--- src/rtl/fetch_sequencer.sv ---
// Fetch-stage PC owner: next-PC arbitration, instruction-memory latency bubble,
// F/D and D/E stall/flush generation, and saturating stall/flush event counters.
module fetch_sequencer #(
   parameter int              PC_W     = 9,
   parameter int              RA_W     = 4,
   parameter int              CNT_W    = 16,
   parameter logic [PC_W-1:0] RESET_PC = '0
) (
   input  logic             clk,
   input  logic             rst,
   input  logic             PCSrcE,
   input  logic             PCReturnSignalE,
   input  logic [PC_W-1:0]  PCTargetE,
   input  logic [PC_W-1:0]  PCReturnE,
   input  logic             MemReadE,
   input  logic [RA_W-1:0]  RdE,
   input  logic [RA_W-1:0]  Rs1D,
   input  logic [RA_W-1:0]  Rs2D,
   input  logic             HaltD,
   output logic [PC_W-1:0]  PCF,
   output logic             StallF,
   output logic             StallD,
   output logic             FlushD,
   output logic             FlushE,
   output logic             ValidD,
   output logic             Halted,
   output logic [CNT_W-1:0] StallCount,
   output logic [CNT_W-1:0] FlushCount
);

   typedef enum logic [1:0] {
      S_PREFETCH = 2'd0,
      S_RUN      = 2'd1,
      S_BUBBLE   = 2'd2,
      S_HALT     = 2'd3
   } state_e;

   localparam logic [PC_W-1:0]  PC_ONE  = {{(PC_W-1){1'b0}}, 1'b1};
   localparam logic [CNT_W-1:0] CNT_ONE = {{(CNT_W-1){1'b0}}, 1'b1};

   state_e            state_q, state_d;
   logic [PC_W-1:0]   pc_q, pc_d;
   logic [CNT_W-1:0]  stall_cnt_q, stall_cnt_d;
   logic [CNT_W-1:0]  flush_cnt_q, flush_cnt_d;

   logic              valid;
   logic              steerable;
   logic              redirect;
   logic              load_use;
   logic              halt_go;

   function automatic logic [CNT_W-1:0] sat_inc(input logic [CNT_W-1:0] v);
      return (&v) ? v : v + CNT_ONE;
   endfunction

   // Decode-stage qualification: hazards and halts only matter for a real instruction.
   always_comb begin
      valid     = (state_q == S_RUN);
      steerable = (state_q == S_RUN) || (state_q == S_BUBBLE);
      redirect  = steerable && (PCReturnSignalE || PCSrcE);
      load_use  = valid && !redirect && MemReadE && (RdE != '0) &&
                  ((RdE == Rs1D) || (RdE == Rs2D));
      halt_go   = valid && !redirect && !load_use && HaltD;
   end

   always_ff @(posedge clk) begin
      if (rst) begin
         state_q     <= S_PREFETCH;
         pc_q        <= RESET_PC;
         stall_cnt_q <= '0;
         flush_cnt_q <= '0;
      end else begin
         state_q     <= state_d;
         pc_q        <= pc_d;
         stall_cnt_q <= stall_cnt_d;
         flush_cnt_q <= flush_cnt_d;
      end
   end

   always_comb begin
      state_d = state_q;
      unique case (state_q)
         S_PREFETCH: state_d = S_RUN;
         S_RUN, S_BUBBLE: begin
            if (redirect)     state_d = S_BUBBLE;
            else if (halt_go) state_d = S_HALT;
            else              state_d = S_RUN;
         end
         S_HALT:     state_d = S_HALT;
         default:    state_d = S_PREFETCH;
      endcase
   end

   // Next-PC arbitration; return outranks branch, both outrank any hold.
   always_comb begin
      pc_d = pc_q;
      unique case (state_q)
         S_PREFETCH: pc_d = pc_q + PC_ONE;
         S_RUN, S_BUBBLE: begin
            if (PCReturnSignalE)          pc_d = PCReturnE;
            else if (PCSrcE)              pc_d = PCTargetE;
            else if (load_use || halt_go) pc_d = pc_q;
            else                          pc_d = pc_q + PC_ONE;
         end
         default:    pc_d = pc_q;
      endcase
   end

   always_comb begin
      stall_cnt_d = load_use ? sat_inc(stall_cnt_q) : stall_cnt_q;
      flush_cnt_d = redirect ? sat_inc(flush_cnt_q) : flush_cnt_q;
   end

   always_comb begin
      StallF = 1'b0;
      StallD = 1'b0;
      FlushD = 1'b0;
      FlushE = 1'b0;
      ValidD = 1'b0;
      Halted = 1'b0;
      unique case (state_q)
         S_PREFETCH, S_BUBBLE: begin
            FlushD = 1'b1;
            FlushE = redirect;
         end
         S_RUN: begin
            ValidD = 1'b1;
            StallF = load_use;
            StallD = load_use;
            FlushD = redirect;
            FlushE = redirect || load_use;
         end
         S_HALT: begin
            StallF = 1'b1;
            FlushD = 1'b1;
            Halted = 1'b1;
         end
         default: FlushD = 1'b1;
      endcase
   end

   assign PCF        = pc_q;
   assign StallCount = stall_cnt_q;
   assign FlushCount = flush_cnt_q;

endmodule
--- config.mk ---
export PLATFORM = ihp-sg13g2
export DESIGN_NAME = fetch_sequencer
export DESIGN_NICKNAME = d
export VERILOG_FILES = /design/src/rtl/fetch_sequencer.sv
export SDC_FILE = /design/constraint.sdc
export NUM_CORES = 1
export LEC_CHECK = 0
export ABC_AREA = 1
export CAP_MARGIN = 20
export CORE_MARGIN = 20
export CORE_UTILIZATION = 66
export DETAILED_ROUTE_END_ITERATION = 8
export DONT_BUFFER_PORTS = 1
export GPL_ROUTABILITY_DRIVEN = 1
export PLACE_DENSITY = 0.85
export SLEW_MARGIN = 10
export SYNTH_ARGS = -nofsm -noshare
export SYNTH_HDL_FRONTEND = slang
export SYNTH_SLANG_ARGS = --single-unit
--- constraint.sdc ---
create_clock -name clk -period 4.85 [get_ports clk]
set_input_delay 1.455 -clock clk [delete_from_list [all_inputs] [get_ports clk]]
set_output_delay 1.455 -clock clk [all_outputs]
set_load 0.1 [all_outputs]
==> results of run 1 <==
-- cell usage in the layout, fill, tap and decap left out --
cell type / n
a22oi_1: 9
nor4_1: 2
nand3_1: 29
inv_1: 49
tiehi: 43
buf_4: 9
nand2_2: 5
nand2_1: 55
nand4_1: 2
a21oi_1: 36
buf_16: 1
nor2b_1: 8
dfrbpq_1: 43
nand3b_1: 1
inv_2: 1
and2_1: 2
xor2_1: 6
o21ai_1: 18
nor3_2: 7
buf_1: 19
nand2b_1: 3
nor3_1: 6
a21oi_2: 5
xnor2_1: 16
nor2_1: 41
-- area by class of cell --
cell class,count,area [um2]
Tie cell,43,312
Timing Repair Buffer,20,183
Clock buffer,9,131
Inverter,45,247
Clock inverter,5,27.2
Multi-Input combinational cell,251,2340
Sequential cell,43,2110
Fill cell,294,1400
-- logic make-up after synthesis --
group	count (synthesis)
flip-flops	43
AND/OR/NAND/NOR	161
AO/OA/AOI/OAI	68
buffers and inverters	58
other	1
XOR/XNOR	22
-- power groups by stage --
stage | clock network (mW) | registers [mW] | logic [mW]
after floorplan | 0 | 0.570 | 0.0672
after detailed placement | 0 | 0.575 | 0.0871
after global routing | 0.168 | 0.570 | 0.0998
after global placement | 0 | 0.574 | 0.0846
final | 0.150 | 0.568 | 0.0887
after CTS | 0.154 | 0.569 | 0.0875
-- worst max path at each step --
| stage | endpoint | cells past startpoint |
|---|---|---|
| 6_report | StallD | 6 |
| 5_1_grt | StallD | 6 |
| 4_1_cts | StallD | 6 |
| 3_5_place_dp | StallD | 6 |
| 3_3_place_gp | StallD | 6 |
| 2_1_floorplan | FlushE | 9 |
-- through the flow --
step           setup slack, ns  cells  hold slack, ns  utilization
3_3_place_gp             0.914    402           0.345        0.769
3_5_place_dp             0.897    402           0.363        0.769
4_1_cts                  0.895    416           0.377        0.792
2_1_floorplan            0.105    395           0.327            -
6_report                 0.889    416           0.377        0.792
5_1_grt                  0.796    416           0.420        0.792
-- metal layers --
| metal | up-vias | share of wire |
|---|---|---|
| Metal1 | 1260 | - |
| Metal2 | 1032 | 0.53 |
| Metal3 | 59 | 0.45 |
| Metal4 | 0 | 0.019 |
| Metal5 | - | 0 |
-- sequential cells by signal, indices dropped and copies added (netlist names) --
name,count
state_q,2
FlushCount,16
PCF,9
StallCount,16
-- worst min-delay path, cell delays in order, from the launching register on --
cell and delay (ns):
dfrbpq_1 0.21, o21ai_1 0.10, a21oi_1 0.04
==> flow_summary.toml, run 1 <==
[min_path]
hold_path_depth = 2
hold_path_startpoint = "state_q[0]"
hold_path.class = "reg2reg"
min_to = "state_q[1]"

[yosys]
synth.avg_cell_area_um2 = 13.7
ys_ff_latch = 43
ys_top_cells_by_count = "56 x nand2_1, 44 x inv_1, 43 x dfrbpq_1"
synth_compound_area_frac = 0.137
synth_comb_area_leader = "simple AND/OR/NAND/NOR gates"
synth_cell_types = 26
ys_seq_area_frac = 0.436
synthCells = 353
ys.flop_type = "dfrbpq_1"
yosysWarnings = 1
synth_xor_area_frac = 0.0661
synth_mux_area_frac = 0
synthTopCellsByArea = "dfrbpq_1 44%, nand2_1 8.4%, a21oi_1 6.8%, nor2_1 6.2%, nand3_1 5.4%"
synth_area_um2 = 4830
synth-simple-area-share = 0.280
synth_top_cell_area_share = 0.436
synth_top_area_cell = "dfrbpq_1"
yosysMostFrequentCell = "nand2_1"

[sta]
slew_headroom = 0.795
fmax_ghz = 0.252
final-setup-viol-count = 0
drv_fanout = 0
final.setup_skew_ns = 0.00504
finalSetupTns_ns = 0
maxSlewViolCount = 0
period_share = 0.817
final_hold_viol_count = 0
rsz0062_at_grt = "false"
post-route-min-period_ns = 3.96
worst_pin_slew_ns = 0.513

[layout]
area_growth_pct = 10.6
nNetsFinal = 449
drive_above_1_share = 0.0673
antenna_cells = 0
finalInstanceArea_um2 = 5340

[status]
status = "complete, no violations"

[worst_setup_path]
worstSetupPathType = "in2out"
r2r_setup_slack_ns = 2.18
crit_arrival_ns = 2.51
cpMostUsedCell = "inv_1"
cp.required_ns = 3.39
max_stage_delay_ns = 0.46
cp_max_fo = 10
cp_slowest_cell = "buf_1"
endpoint_kind = "primary output"
startpoint = "PCReturnSignalE"
timing.rr.end = "PCF[1]"
r2r_cells = 14
critPathLaunchType = "primary input"
worstReg2RegStart = "state_q[0]"
cp_num_buf_inv = 3
cp_top_family = "buffers and inverters"
cp_cell_sequence = "inv_1, nand3_1, inv_1, nand3b_1, nor2_1, buf_1"

[power]
seq_power_share = 0.704
p_total_mw = 0.807
clkPwrFrac = 0.186
p_leak_nw = 110
combPwrFrac = 0.110
p_sw_mw = 0.203
ir_drop_uv = 1260
power_density_nw_per_um2 = 151
intPower_mw = 0.604
switching_share = 0.252

[clock_tree]
cts-resized-gates = 0
cts_tree = "built"
insertion_delay_ns = 0.23
max-clock-path-buffers = 2
cts_root_buf = "buf_4"
clkTransAtPathRegs_ns = 0.05
cts_setup_buffers = 0
ctsHoldBuffers = 0
cts-buffers-inserted = 9
htreeDepth = 3
cts.sinks = 43

[grt]
grtUsagemetal3 = 0.135
grt_max_degree = 22
busiest_layer = "Metal2"
grt_pass1_vias = 2367
antenna_found_initial = 0
track_usage = 0.0845
overflow = 0
grt_pass1_wl_um = 15000
grtUsagemetal2 = 0.212
grt_use_metal4 = 0

[floorplan]
die_area_um2 = 15800
die_y_um = 126
core_um2 = 6740
initial_core_util = 0.716
die_w_um = 126
tap_cells = 0
rows = 21
pin_count = 83

[place]
hpwl_um = 7770
io_buffers = 0
placed_area_um2 = 5190
place_congestion = 0.629

[flow_run]
drv_cap = 0

[route]
metal2_length_um = 5010
drtAntennaViolNets = 0
route.detailed.drc = 0
wl_metal4_um = 180
vias = 2351
wl_per_cell_um = 22.7
detail_route.iter0.violations = 195
metal3WireLength_um = 4240
firstDrtPassIters = 4
drt-vias-per-instance = 5.65
wirelength_um = 9430
(Power assumes the default switching activity.)
==> run 2, diff against run 1 <==
--- a/config.mk
+++ b/config.mk
@@ -5,14 +5,14 @@
 export SDC_FILE = /design/constraint.sdc
 export NUM_CORES = 1
 export LEC_CHECK = 0
-export ABC_AREA = 1
+export ABC_AREA = 0
 export CAP_MARGIN = 20
 export CORE_MARGIN = 20
-export CORE_UTILIZATION = 66
+export CORE_UTILIZATION = 57
 export DETAILED_ROUTE_END_ITERATION = 8
 export DONT_BUFFER_PORTS = 1
 export GPL_ROUTABILITY_DRIVEN = 1
-export PLACE_DENSITY = 0.85
+export PLACE_DENSITY = 0.78
 export SLEW_MARGIN = 10
 export SYNTH_ARGS = -nofsm -noshare
 export SYNTH_HDL_FRONTEND = slang
==> constraint.sdc (replaced) <==
create_clock -name clk -period 3.6 [get_ports clk]
set_input_delay 1.08 -clock clk [delete_from_list [all_inputs] [get_ports clk]]
set_output_delay 1.08 -clock clk [all_outputs]
set_load 0.1 [all_outputs]
==> run 2 against run 1 <==
Effect of this change: wire length up 9.9%; sequential share of layout area down 0.40 points; utilization is 15 points lower; synthesized cell count down 5.9%; die area increased by 13%; sequential power rose by 33%; clock power increased by 39%; setup slack worse by 0.33 ns.
==> flow_summary.toml, run 2 <==
[yosys]
synth_compound_area_frac = 0.115
ys_top_cells_by_count = "43 x dfrbpq_1, 36 x nor2_1, 29 x a21oi_1"
yosysMostFrequentCell = "dfrbpq_1"
yosysWarnings = 1
synth_comb_area_leader = "simple AND/OR/NAND/NOR gates"
synth_mux_area_frac = 0.0472
ys_seq_area_frac = 0.421
synth_top_cell_area_share = 0.421
synth_cell_types = 30
synth.avg_cell_area_um2 = 15.1
synth-simple-area-share = 0.311
synth_area_um2 = 5000
ys.flop_type = "dfrbpq_1"
ys_ff_latch = 43
synthTopCellsByArea = "dfrbpq_1 42%, a21oi_1 5.3%, nor2_1 5.2%, mux2_1 4.7%, xnor2_1 3.8%"
synth_top_area_cell = "dfrbpq_1"
synthCells = 332
synth_xor_area_frac = 0.0493

[route]
wl_metal4_um = 235
drt-vias-per-instance = 6.23
detail_route.iter0.violations = 168
top_layer = "Metal4"
drtAntennaViolNets = 0
route.detailed.drc = 0
metal2_length_um = 5700
wl_per_cell_um = 26.8
firstDrtPassIters = 4
vias = 2405
metal3WireLength_um = 4420
wirelength_um = 10400

[sta]
final.setup_skew_ns = 0.0116
period_share = 0.843
rsz0062_at_grt = "false"
final-setup-viol-count = 0
drv_fanout = 0
finalSetupTns_ns = 0
slew_headroom = 0.787
final_hold_viol_count = 0
post-route-min-period_ns = 3.04
fmax_ghz = 0.329
maxSlewViolCount = 0
worst_pin_slew_ns = 0.535

[power]
power_density_nw_per_um2 = 200
clkPwrFrac = 0.192
ir_drop_uv = 1860
p_leak_nw = 206
intPower_mw = 0.807
seq_power_share = 0.701
combPwrFrac = 0.107
switching_share = 0.254
p_sw_mw = 0.274

[clock_tree]
max-clock-path-buffers = 2
clkTransAtPathRegs_ns = 0.05
htreeDepth = 3
cts_setup_buffers = 0
cts.sinks = 43
cts_root_buf = "buf_4"
cts-buffers-inserted = 9
cts-resized-gates = 0
ctsHoldBuffers = 0
insertion_delay_ns = 0.23
cts_tree = "built"

[layout]
nNetsFinal = 419
mostFrequentLayoutCells = "43 x dfrbpq_1, 43 x tiehi, 36 x nor2_1, 29 x a21oi_1, 22 x inv_1"
multi_input_area_um2 = 2610
area_growth_pct = 7.95
drive_above_1_share = 0.0311
final_cells = 386
antenna_cells = 0
finalInstanceArea_um2 = 5400
fillers = 443
regArea_um2 = 2110

[floorplan]
die_w_um = 134
die_y_um = 134
initial_core_util = 0.592
rows = 24
core_um2 = 8450
tap_cells = 0
die_area_um2 = 17900
pin_count = 83

[worst_setup_path]
crit_arrival_ns = 1.96
cp_cell_sequence = "nor2_1, nand4_1, a21o_1, nand2_1, buf_1"
cp.required_ns = 2.52
max_stage_delay_ns = 0.35
cp_slowest_cell = "buf_1"
endpoint_kind = "primary output"
worstSetupPathType = "in2out"
cp_max_fo = 14
critPathLaunchType = "primary input"

[status]
status = "complete, no violations"

[grt]
antenna_found_initial = 0
grt_pass1_vias = 2301
grt_pass1_wl_um = 15900
grt_max_degree = 62
overflow = 0
track_usage = 0.0820

[place]
hpwl_um = 7960
dp_cells = 372
io_buffers = 0
place_congestion = 0.608
placed_area_um2 = 5240

[flow_run]
drv_cap = 0

[min_path]
hold_path.class = "reg2reg"
[run 2: cell types whose count changed after synthesis, sizes merged, moves of 10 or more]
cell	previous run	this run
nor4	2	12
nand4	2	15
a21oi	41	29
nand2	60	21
inv	45	17
nand3	29	12
mux2	0	13
[run 2: path summary, 6_finish.rpt]
kind                                      start       endpoint  slack, ns  cells past startpoint
worst max-delay path            PCReturnSignalE         StallF       0.56                      5
worst min-delay path                 state_q[0]     state_q[1]       0.37                      2
worst max register to register    StallCount[1]  StallCount[1]       1.47                      6
worst min register to register       state_q[0]     state_q[1]       0.37                      2
[run 2: metal layers]
layer	track usage	vias to the layer above
Metal5	0	-
Metal4	0.000268	0
Metal3	0.122	51
Metal2	0.218	1091
Metal1	-	1263
[run 2: area by class of cell]
| cell class | instances | share of cell area |
|---|---|---|
| multi-input cells | 254 | 0.484 |
| tie cells | 43 | 0.0578 |
| clock buffers | 9 | 0.0242 |
| flip-flops and latches | 43 | 0.390 |
| repair buffers | 15 | 0.0215 |
| clock inverters | 5 | 0.00504 |
| inverters | 17 | 0.0171 |
[run 2: stage by stage]
stage / hold slack (ns) / setup slack (ns) / total power [mW] / util
6_report: 0.366 / 0.564 / 1.08 / 0.639
3_3_place_gp: 0.341 / 0.553 / 0.877 / 0.620
5_1_grt: 0.392 / 0.450 / 1.12 / 0.639
2_1_floorplan: 0.318 / 0.358 / 0.856 / -
3_5_place_dp: 0.353 / 0.547 / 0.880 / 0.620
4_1_cts: 0.370 / 0.548 / 1.09 / 0.639
[run 2: cells by family after synthesis]
| logic type | Yosys count |
|---|---|
| muxes | 13 |
| other | 1 |
| AOI/OAI and AO/OA | 57 |
| buffers and inverters | 34 |
| and+or+nand+nor | 167 |
| xor gates and xnor gates | 17 |
| DFF | 43 |
[run 2: power by group through the flow]
stage | clock (mW) | sequential [mW] | combinational, mW
final | 0.208 | 0.758 | 0.116
after CTS | 0.215 | 0.759 | 0.114
after detailed placement | 0 | 0.768 | 0.113
after global routing | 0.232 | 0.761 | 0.128
after floorplan | 0 | 0.758 | 0.0975
after global placement | 0 | 0.767 | 0.110
[run 2: worst max-delay path: cells and delay by family]
family	cells	cell delay, ns
buffers and inverters	1	0.35
AO/OA/AOI/OAI	1	0.20
AND/OR/NAND/NOR	3	0.32
